File: config.mk
export PLATFORM = asap7
export DESIGN_NAME = sccb_config_seq
export DESIGN_NICKNAME = d
export VERILOG_FILES = /design/src/rtl/sccb_config_seq.sv
export SDC_FILE = /design/constraint.sdc
export NUM_CORES = 1
export LEC_CHECK = 0
export ABC_AREA = 1
export BUFFER_PORTS_ARGS = -buffer_cell BUFx4_ASAP7_75t_R
export CAP_MARGIN = 15
export CORE_ASPECT_RATIO = 0.75
export CORE_MARGIN = 1
export CORE_UTILIZATION = 46
export CORNER = TC
export CTS_CLUSTER_SIZE = 28
export DETAILED_ROUTE_END_ITERATION = 16
export GPL_TIMING_DRIVEN = 0
export PLACE_DENSITY = 0.69
export SYNTH_ARGS = -nofsm -noshare
export SYNTH_HDL_FRONTEND = slang
export SYNTH_SLANG_ARGS = --single-unit
File: constraint.sdc
# times in ps, capacitances in fF
create_clock -name clk -period 1744 [get_ports clk]
set_clock_uncertainty 10 [all_clocks]
set_input_delay 261.6 -clock clk [delete_from_list [all_inputs] [get_ports clk]]
set_output_delay 261.6 -clock clk [all_outputs]
set_load 1 [all_outputs]
File: src/rtl/sccb_config_seq.sv
// SCCB camera configuration sequencer: walks a {reg_addr, reg_data} ROM and
// issues one three-byte write per entry through a byte-level I2C master.
module sccb_config_seq #(
  parameter int          ADDR_W       = 8,
  parameter int          ROM_DEPTH    = 76,
  parameter logic [7:0]  SLV_ADDR     = 8'h42,
  parameter int          MAX_RETRY    = 3,
  parameter int          TICKS_PER_MS = 100_000,
  parameter int          GAP_CYCLES   = 16
) (
  input  logic              clk,
  input  logic              reset_n,
  input  logic              start,
  output logic [ADDR_W-1:0] rom_addr,
  input  logic [15:0]       rom_data,
  output logic              i2c_en,
  output logic              i2c_start,
  output logic              i2c_stop,
  output logic [7:0]        tx_data,
  input  logic              tx_done,
  input  logic              ack_error,
  output logic              busy,
  output logic              done,
  output logic              error,
  output logic [ADDR_W-1:0] err_addr,
  output logic [1:0]        retry_cnt
);

  localparam int DLY_W = $clog2(255 * TICKS_PER_MS + 1);
  localparam int GAP_W = $clog2(GAP_CYCLES + 1);

  localparam logic [DLY_W-1:0]  TICKS     = DLY_W'(TICKS_PER_MS);
  localparam logic [GAP_W-1:0]  GAP_LAST  = GAP_W'(GAP_CYCLES - 1);
  localparam logic [ADDR_W-1:0] END_ADDR  = ADDR_W'(ROM_DEPTH);

  localparam logic [3:0] S_IDLE    = 4'd0;
  localparam logic [3:0] S_FETCH   = 4'd1;
  localparam logic [3:0] S_DECODE  = 4'd2;
  localparam logic [3:0] S_START   = 4'd3;
  localparam logic [3:0] S_SLV     = 4'd4;
  localparam logic [3:0] S_REG     = 4'd5;
  localparam logic [3:0] S_DATA    = 4'd6;
  localparam logic [3:0] S_GAP     = 4'd7;
  localparam logic [3:0] S_DELAY   = 4'd8;
  localparam logic [3:0] S_RECOVER = 4'd9;
  localparam logic [3:0] S_FINISH  = 4'd10;

  logic [3:0]       state;
  logic [7:0]       reg_byte;
  logic [7:0]       data_byte;
  logic [DLY_W-1:0] delay_cnt;
  logic [GAP_W-1:0] gap_cnt;

  always_ff @(posedge clk or negedge reset_n) begin
    if (!reset_n) begin
      state     <= S_IDLE;
      rom_addr  <= '0;
      retry_cnt <= 2'd0;
      err_addr  <= '0;
      done      <= 1'b0;
      error     <= 1'b0;
      delay_cnt <= '0;
      reg_byte  <= 8'h00;
      data_byte <= 8'h00;
    end else begin
      case (state)
        S_IDLE: begin
          if (start) begin
            done      <= 1'b0;
            error     <= 1'b0;
            retry_cnt <= 2'd0;
            rom_addr  <= '0;
            state     <= S_FETCH;
          end
        end
        S_FETCH: state <= S_DECODE;
        S_DECODE: begin
          // The depth check stops the walk before rom_addr can ever pass ROM_DEPTH.
          if (rom_data == 16'hFFFF || rom_addr == END_ADDR) begin
            state <= S_FINISH;
          end else if (rom_data[15:8] == 8'hFE) begin
            delay_cnt <= (rom_data[7:0] == 8'd0) ? DLY_W'(1)
                                                 : DLY_W'(rom_data[7:0]) * TICKS;
            state     <= S_DELAY;
          end else begin
            reg_byte  <= rom_data[15:8];
            data_byte <= rom_data[7:0];
            state     <= S_START;
          end
        end
        S_START: state <= S_SLV;
        S_SLV: begin
          if (ack_error)    state <= S_RECOVER;
          else if (tx_done) state <= S_REG;
        end
        S_REG: begin
          if (ack_error)    state <= S_RECOVER;
          else if (tx_done) state <= S_DATA;
        end
        S_DATA: begin
          if (ack_error)    state <= S_RECOVER;
          else if (tx_done) state <= S_GAP;
        end
        S_GAP: begin
          if (gap_cnt == GAP_LAST) begin
            rom_addr  <= rom_addr + ADDR_W'(1);
            retry_cnt <= 2'd0;
            state     <= S_FETCH;
          end
        end
        S_DELAY: begin
          if (delay_cnt <= DLY_W'(1)) begin
            rom_addr <= rom_addr + ADDR_W'(1);
            state    <= S_FETCH;
          end else begin
            delay_cnt <= delay_cnt - DLY_W'(1);
          end
        end
        S_RECOVER: begin
          if (gap_cnt == GAP_LAST) begin
            if (int'(retry_cnt) < MAX_RETRY) begin
              retry_cnt <= retry_cnt + 2'd1;
              state     <= S_START;
            end else begin
              error    <= 1'b1;
              err_addr <= rom_addr;
              state    <= S_FINISH;
            end
          end
        end
        S_FINISH: begin
          done  <= 1'b1;
          state <= S_IDLE;
        end
        default: state <= S_IDLE;
      endcase
    end
  end

  // Shared idle timer for GAP and RECOVER; it sits at zero in every other state.
  always_ff @(posedge clk or negedge reset_n) begin
    if (!reset_n) begin
      gap_cnt <= '0;
    end else if ((state == S_GAP || state == S_RECOVER) && gap_cnt != GAP_LAST) begin
      gap_cnt <= gap_cnt + GAP_W'(1);
    end else begin
      gap_cnt <= '0;
    end
  end

  always_comb begin
    tx_data = 8'h00;
    case (state)
      S_START, S_SLV: tx_data = SLV_ADDR;
      S_REG:          tx_data = reg_byte;
      S_DATA:         tx_data = data_byte;
      default:        tx_data = 8'h00;
    endcase
  end

  // Bus controls decode straight from state so a reset drops them in the same cycle.
  assign i2c_en    = (state == S_START) || (state == S_SLV) ||
                     (state == S_REG)   || (state == S_DATA);
  assign i2c_start = (state == S_START);
  assign i2c_stop  = (state == S_DATA);
  assign busy      = (state != S_IDLE);

endmodule

==> results of run 1 <==
[stage by stage]
step,total power [mW],cell area [sq um],utilization
after floorplan,0.230,93.3,-
after global placement,0.257,101,0.527
after detailed placement,0.258,101,0.527
after CTS,0.291,103,0.539
after global routing,0.303,103,0.539
final,0.290,103,0.539
[final timing paths]
kind                              start             to  slack [ps]  depth (start not counted)
max                         rom_data[2]  delay_cnt[18]        1005                         17
min                        retry_cnt[1]   retry_cnt[1]          46                          1
max reg2reg                    state[0]  delay_cnt[11]        1332                         10
min reg2reg                retry_cnt[1]   retry_cnt[1]          46                          1
max in group asynchronous       reset_n    reg_byte[7]        1465                          1
min in group asynchronous       reset_n    err_addr[7]         212                          1
[layer usage]
| metal | up-vias | global-route usage | part of all wire |
|---|---|---|---|
| M6 | 0 | 0 | 0 |
| M2 | 3624 | 0.243 | 0.46 |
| M7 | - | 0 | 0 |
| M4 | 37 | 0.0287 | 0.10 |
| M3 | 347 | 0.148 | 0.42 |
| M1 | 2588 | - | - |
| M5 | 0 | 0.0142 | 0.016 |
[sequential cells by signal (all words and copies together), names as in the netlist]
signal	count
err_addr	8
done	1
gap_cnt	5
retry_cnt	2
error	1
data_byte	8
rom_addr	8
state	4
delay_cnt	25
reg_byte	8
[area by class of cell]
| class | instances | area share |
|---|---|---|
| clock buffer | 9 | 0.00889 |
| clock inverter | 7 | 0.0134 |
| tap | 88 | 0.0248 |
| inverter | 131 | 0.0586 |
| sequential | 70 | 0.257 |
| tie | 70 | 0.0296 |
| timing repair buffer | 50 | 0.0494 |
| multi-input combinational | 517 | 0.531 |
| buffer | 26 | 0.0270 |
[worst max-delay path, cell delays in order]
cell	delay [ps]
BUFx4_ASAP7_75t_R	28
BUFx12f_ASAP7_75t_R	24
INVx8_ASAP7_75t_R	10
FAx1_ASAP7_75t_R	48
INVx1_ASAP7_75t_R	18
FAx1_ASAP7_75t_R	56
INVx1_ASAP7_75t_R	21
FAx1_ASAP7_75t_R	105
FAx1_ASAP7_75t_R	44
INVx1_ASAP7_75t_R	23
NAND3x1_ASAP7_75t_R	24
OAI21x1_ASAP7_75t_R	18
AND2x2_ASAP7_75t_R	24
NAND2x1_ASAP7_75t_R	14
AND3x1_ASAP7_75t_R	28
OAI21x1_ASAP7_75t_R	11
AOI21x1_ASAP7_75t_R	13
[cell families (layout without fill, tap and decap cells)]
family / after synthesis / in the layout
flip-flops: 70 / 70
adder cells (fa/ha/maj): 12 / 12
buffers and inverters: 157 / 223
AND/OR/NAND/NOR: 261 / 261
XOR/XNOR: 38 / 38
other: 1 / 70
AO/OA/AOI/OAI: 206 / 206
[where the power goes]
part	switching, mW	total, mW	internal, mW
clock	0.0216	0.0336	0.0120
sequential	0.0137	0.0784	0.0646
combinational	0.0961	0.178	0.0816
[cells in the final DEF (no fill, tap or decap), types with 4 or more instances in the layout]
cell,instances
XOR2x2_ASAP7_75t_R,29
OA21x2_ASAP7_75t_R,23
AO32x1_ASAP7_75t_R,7
AOI21x1_ASAP7_75t_R,41
AND5x1_ASAP7_75t_R,6
INVx1_ASAP7_75t_R,118
AOI211x1_ASAP7_75t_R,5
AND4x1_ASAP7_75t_R,11
XNOR2x2_ASAP7_75t_R,8
NAND3x1_ASAP7_75t_R,4
TIEHIx1_ASAP7_75t_R,70
NAND2x1_ASAP7_75t_R,55
NOR2x1_ASAP7_75t_R,84
BUFx3_ASAP7_75t_R,5
AOI22x1_ASAP7_75t_R,5
OAI21x1_ASAP7_75t_R,50
INVx2_ASAP7_75t_R,10
BUFx4_ASAP7_75t_R,59
BUFx2_ASAP7_75t_R,13
AND2x2_ASAP7_75t_R,40
OR3x1_ASAP7_75t_R,15
BUFx6f_ASAP7_75t_R,6
DFFASRHQNx1_ASAP7_75t_R,70
AO21x1_ASAP7_75t_R,64
FAx1_ASAP7_75t_R,11
AND3x1_ASAP7_75t_R,30
OR2x2_ASAP7_75t_R,7
==> results.md, run 1 <==
* Status: completed
* WL M3 at between 700 and 800 um
* Share of final-layout standard cells stronger than drive strength 1 at 0.251
* Async set-reset flop share out of synthesis at 1.00
* Synthesized-area fraction occupied by ao, oa, aoi and oai cells at 0.250
* I/O Pins at 53
* Chip width at 18.2 um
* Transition time at the pin with the least slew margin at between 150 and 200 ps
* Achievable Freq at ~1.4 GHz
* CTS HTree Levels at 3
* Core Area at 192 sq um
* Max-slew headroom at the worst pin at 0.452
* Via count of the routed design at about 6600
* Fill cell count at roughly 1100
* Cell count after synthesis at 745
* Largest area contributor in the synthesized netlist: DFFASRHQNx1_ASAP7_75t_R
* Fraction of the yosys area taken by sequential cells at 0.294
* Power density relative to cell area at between 2000 and 3000 mW/mm^2
* M4 routed wirelength at between 150 and 200 um
* Startpoint Class: primary input
* Number of non-filler instances in the completed layout at 968
* Most frequent cell after synthesis: INVx1_ASAP7_75t_R
* Number of standard-cell rows in the floorplan at 44
* Register cell area after layout at 26.5 sq um
* Synthesized area at around 90 sq um
* Detailed placement HPWL at 1410 um
* Slew Viols, Final at 0
* Number of buffers added for setup after CTS at 0
* Placed insts at 952
* Post-DRT Antenna Nets at 0
* Clock period minus final worst setup slack at 739 ps
* Number of global-route vias before repair at 5849
* RSZ-0062 raised after global routing: false
* Final-report setup violation count at 0
* Crit path capture type: flop
* Routed Wire Length at about 1800 um
* Clock Tree Buf Depth at 2
* Post-CTS Hold Buffers at 0
* Synth cell types at 41
* DRC violations left at 0
* Reg clk slew, reported paths at approximately 27 ps
* Initial cell density of the core at 0.471
* Arr. time, crit path at just under 800 ps
* Number of clock buffers inserted by TritonCTS at 9
* Area fraction in and, or, nand and nor cells after synthesis at 0.264
* Type of the most critical hold path: reg -> reg
* Final Hold Vio Count at 0
* Startpoint-to-endpoint class of the critical path: in -> reg
* Cts repair resizes at 0
* Primary flip-flop cell chosen by synthesis mapping: DFFASRHQNx1_ASAP7_75t_R
* Largest net degree at the start of global routing at approximately 70
* Fin crit share at 0.424
* WL M2 at approximately 810 um
* Detailed Route Iter0 Violations at 136
* Adder and majority gate portion of the synthesized area at 0.0263
* Cell types with the highest counts after synthesis: INVx1_ASAP7_75t_R, NOR2x1_ASAP7_75t_R, DFFASRHQNx1_ASAP7_75t_R, AO21x1_ASAP7_75t_R, NAND2x1_ASAP7_75t_R
* Total of buffers placed on input and output ports at 50
* Dominant combinational cell family by area after synthesis: simple AND/OR/NAND/NOR gates
* Total of warnings raised by yosys at 1
* Area growth syn-to-layout at 14.4%
* Sink Count at 70
* Die area at around 260 sq um
* Mean cell area of the mapped netlist at 0.121 sq um
* Pre-CTS WS at 931 ps
* Leftover overflow at the end of global routing at 0
* WP data required at approximately 1800 ps
* Max capacitance violation total at 0
* Worst hold slack at 46.0 ps
* Fin worst setup slack at roughly 1000 ps
* First-pass detailed-route iteration total at 4
* # nets final at between 900 and 1000
* Clock latency of the later-clocked register in the worst-skew pair at 68 ps
* Multi-input combinational cell area at roughly 55 sq um
* CP Max Fanout at 10
* Yosys top cell area share at 0.294
* Routability Congestion at about 0.57
* TritonCTS clock tree: built
* Top cells by area in the synthesized netlist: DFFASRHQNx1_ASAP7_75t_R, NOR2x1_ASAP7_75t_R, OAI21x1_ASAP7_75t_R
* Standby leakage power at 77.8 nW
* Worst IR Drop VDD at around 870 uV
* Seq cells post-synth at 70
* Total routing usage reported by global routing at 0.0880
* Height of the die at around 14 um
* Post-detailed-route via-to-cell ratio at approximately 7
* Sum of negative setup slack at 0 ps
* Wire length of the first global-routing pass at 2890 um
* Avg WL per Cell at roughly 1.8 um
* Xor/xnor cell area share of the yosys netlist at 0.0676
* Root buffer selected by CTS: BUFx4_ASAP7_75t_R
* Antenna fix cells at 0
(Power assumes the default switching activity.)
==> run 2: changes to the inputs <==
ABC_AREA = 0   (was 1)
clock period = 750 ps   (was 1744 ps; I/O delays follow)
==> run 2 against run 1 <==
  * Synthesized area fell by 2.8%
  * Critical path depth fell by 2
  * Sequential power rose by 140%
  * First-iteration DRC count rose by 28%
  * Utilization fell by 0.71 points
  * Cell count fell by 7.3%
  * Critical path type unchanged
==> results.md, run 2 <==
* Type of the most critical hold path: reg -> reg
* Core Area at about 190 sq um
* Post-DRT Antenna Nets at 0
* RSZ-0062 raised after global routing: false
* Cell area after placement at between 90 and 100 sq um
* Detailed placement HPWL at between 1000 and 1500 um
* Most frequent cells in the layout: AO21x1_ASAP7_75t_R, DFFASRHQNx1_ASAP7_75t_R, TIEHIx1_ASAP7_75t_R, INVx1_ASAP7_75t_R, BUFx4_ASAP7_75t_R
* Power after layout at 636 uW
* Largest net degree at the start of global routing at 71
* Transition time at the pin with the least slew margin at between 150 and 200 ps
* Via count of the routed design at between 6000 and 7000
* Final Hold Vio Count at 0
* Number of standard-cell rows in the floorplan at 44
* Reg clk slew, reported paths at ~27 ps
* Worst IR Drop VDD at 1950 uV
* WHS Path Cells at 1
* CP Max Fanout at 8
* Fin worst setup slack at approximately 62 ps
* First-pass detailed-route iteration total at 4
* Fin area at 100 sq um
* Die area at 251 sq um
* Largest register by flop count: delay_cnt
* Fill cell count at between 900 and 1000
* Total of warnings raised by yosys at 1
* Cell count after synthesis at ~680
* I/O Pins at 53
* Worst reg2reg path depth at 8
* WP data required at ~790 ps
* Startpoint-to-endpoint class of the critical path: in -> reg
* Power density relative to cell area at 6340 mW/mm^2
* Clock Tree Buf Depth at 2
* WL M3 at 912 um
* Clock latency of the later-clocked register in the worst-skew pair at between 60 and 70 ps
* Achievable Freq at between 1 and 1.5 GHz
* DRC violations left at 0
* Crit path capture type: flop
* Primary flip-flop cell chosen by synthesis mapping: DFFASRHQNx1_ASAP7_75t_R
* Final-report setup violation count at 0
* Number of non-filler instances in the completed layout at roughly 900
* Pre-CTS WS at -6.43 ps
* Fraction of the yosys area taken by sequential cells at 0.302
* Max-slew headroom at the worst pin at 0.384
* Cts repair resizes at 0
* Leftover overflow at the end of global routing at 0
* Arr. time, crit path at between 700 and 800 ps
* Status: completed
* Routed Wire Length at ~1900 um
* Root buffer selected by CTS: BUFx4_ASAP7_75t_R
* Crit Reg-Reg Endpoint: delay_cnt[22]
* Number of clock buffers inserted by TritonCTS at 9
* Fin util at 0.532
* Height of the die at 14.0 um
* Routability Congestion at around 0.58
* Max capacitance violation total at 0
* TritonCTS clock tree: built
* Number of buffers added for setup after CTS at 0
* Async set-reset flop share out of synthesis at 1.00
* WL M2 at 782 um
* Hold Path Origin: delay_cnt[11]
* Startpoint Class: primary input
* Top cells by area in the synthesized netlist: DFFASRHQNx1_ASAP7_75t_R, AO21x1_ASAP7_75t_R, OA21x2_ASAP7_75t_R
* Area growth syn-to-layout at 14.1%
* CTS HTree Levels at 3
* Share of final-layout standard cells stronger than drive strength 1 at 0.340
* Mean cell area of the mapped netlist at 0.130 sq um
* Synth cell types at 43
* Seq cells post-synth at 70
* Detailed Route Iter0 Violations at approximately 170
* Total routing usage reported by global routing at 0.0940
* Slew Viols, Final at 0
* Fin crit share at 0.917
* Antenna fix cells at 0
* Number of flip-flops under the largest register name at 25
* Post-CTS Hold Buffers at 0
* Largest area contributor in the synthesized netlist: DFFASRHQNx1_ASAP7_75t_R
* Wire length of the first global-routing pass at ~3100 um
* Standby leakage power at 74.8 nW
* Critical register-to-register path startpoint: delay_cnt[0]
* Endpoint, Worst Hold: delay_cnt[11]
* Clock period minus final worst setup slack at 688 ps
* Yosys top cell area share at 0.302
* Total of buffers placed on input and output ports at 49
* M4 routed wirelength at approximately 180 um
* Chip width at between 15 and 20 um
* Sink Count at 70
* Number of global-route vias before repair at approximately 6400
* Synthesized area at around 88 sq um
* # nets final at between 800 and 900
* Post-detailed-route via-to-cell ratio at approximately 7.6
* Avg WL per Cell at approximately 2.1 um
* Placed insts at 881
* R2R Setup Slk at 309 ps
* Initial cell density of the core at 0.466
* Cell types with the highest counts after synthesis: AO21x1_ASAP7_75t_R, DFFASRHQNx1_ASAP7_75t_R, INVx1_ASAP7_75t_R, OA21x2_ASAP7_75t_R, NAND2x1_ASAP7_75t_R
-- run 2: cell count changes after synthesis, moves of 12 or more --
cell,before,now
OAI22x1_ASAP7_75t_R,2,15
XOR2x2_ASAP7_75t_R,29,16
INVx1_ASAP7_75t_R,118,62
BUFx2_ASAP7_75t_R,13,37
OA21x2_ASAP7_75t_R,23,54
OAI21x1_ASAP7_75t_R,50,14
NOR2x1_ASAP7_75t_R,84,24
AOI21x1_ASAP7_75t_R,41,12
AND3x1_ASAP7_75t_R,30,42
NAND2x1_ASAP7_75t_R,55,43
AND2x2_ASAP7_75t_R,40,28
XNOR2x2_ASAP7_75t_R,8,28
-- run 2: stage by stage --
step	TNS, ps	hold WS [ps]
detailed placement	-6.43	50.5
CTS	0	50.5
global placement	0	50.6
finish	0	51.5
global route	0	53.3
floorplan	0	47.3
-- run 2: cells by family (layout without fill, tap and decap cells) --
logic type      count (synthesis)  after routing  synth area share
xor+xnor                       47             47            0.0863
simple gates                  211            211             0.221
flops                          70             70             0.302
compound gates                223            223             0.284
other cells                     1             70          0.000498
buf+inv                       103            168            0.0666
fa+ha+maj                      20             20            0.0390
-- run 2: metal layers --
layer  track usage  part of all wire
M3           0.181              0.48
M4          0.0263             0.093
M5          0.0168             0.016
M6               0                 0
M7               0                 0
M2           0.234              0.41
-- run 2: worst max-delay path by stage --
stage                     depth (start not counted)        start             to  slack [ps]
after floorplan                                  15  rom_data[4]  delay_cnt[18]          64
after global placement                           15  rom_data[4]  delay_cnt[18]           4
after detailed placement                         15  rom_data[4]  delay_cnt[18]          -6
after CTS                                        15  rom_data[4]  delay_cnt[18]          63
after global routing                             15  rom_data[4]  delay_cnt[18]          33
final                                            15  rom_data[4]  delay_cnt[18]          62
-- run 2: power breakdown --
group          internal, mW  total, mW  switching [mW]  leakage (nW)
registers             0.149      0.189          0.0396          11.5
clock network        0.0274     0.0747          0.0472          1.94
logic                 0.190      0.372           0.182          61.4
-- run 2: area by class of cell --
cell class,instances,area [sq um],area share
multi-input cells,501,55.4,0.553
flip-flops and latches,70,26.5,0.265
repair buffers,49,5.00,0.0499
plain buffers,40,3.08,0.0307
tie cells,70,3.06,0.0305
inverters,63,2.77,0.0276
well taps,88,2.57,0.0256
clock buffers,9,0.919,0.00916
clock inverters,7,0.919,0.00916
-- run 2: worst max-delay path, stage by stage --
cell                 delay (ps)
BUFx2_ASAP7_75t_R            28
INVx1_ASAP7_75t_R            45
FAx1_ASAP7_75t_R            105
INVx1_ASAP7_75t_R            20
FAx1_ASAP7_75t_R             61
INVx1_ASAP7_75t_R            20
FAx1_ASAP7_75t_R             87
FAx1_ASAP7_75t_R             51
INVx1_ASAP7_75t_R            19
OA211x2_ASAP7_75t_R          40
AO221x1_ASAP7_75t_R          37
AND5x1_ASAP7_75t_R           31
NOR2x1_ASAP7_75t_R           14
XNOR2x1_ASAP7_75t_R          24
AO221x1_ASAP7_75t_R          28
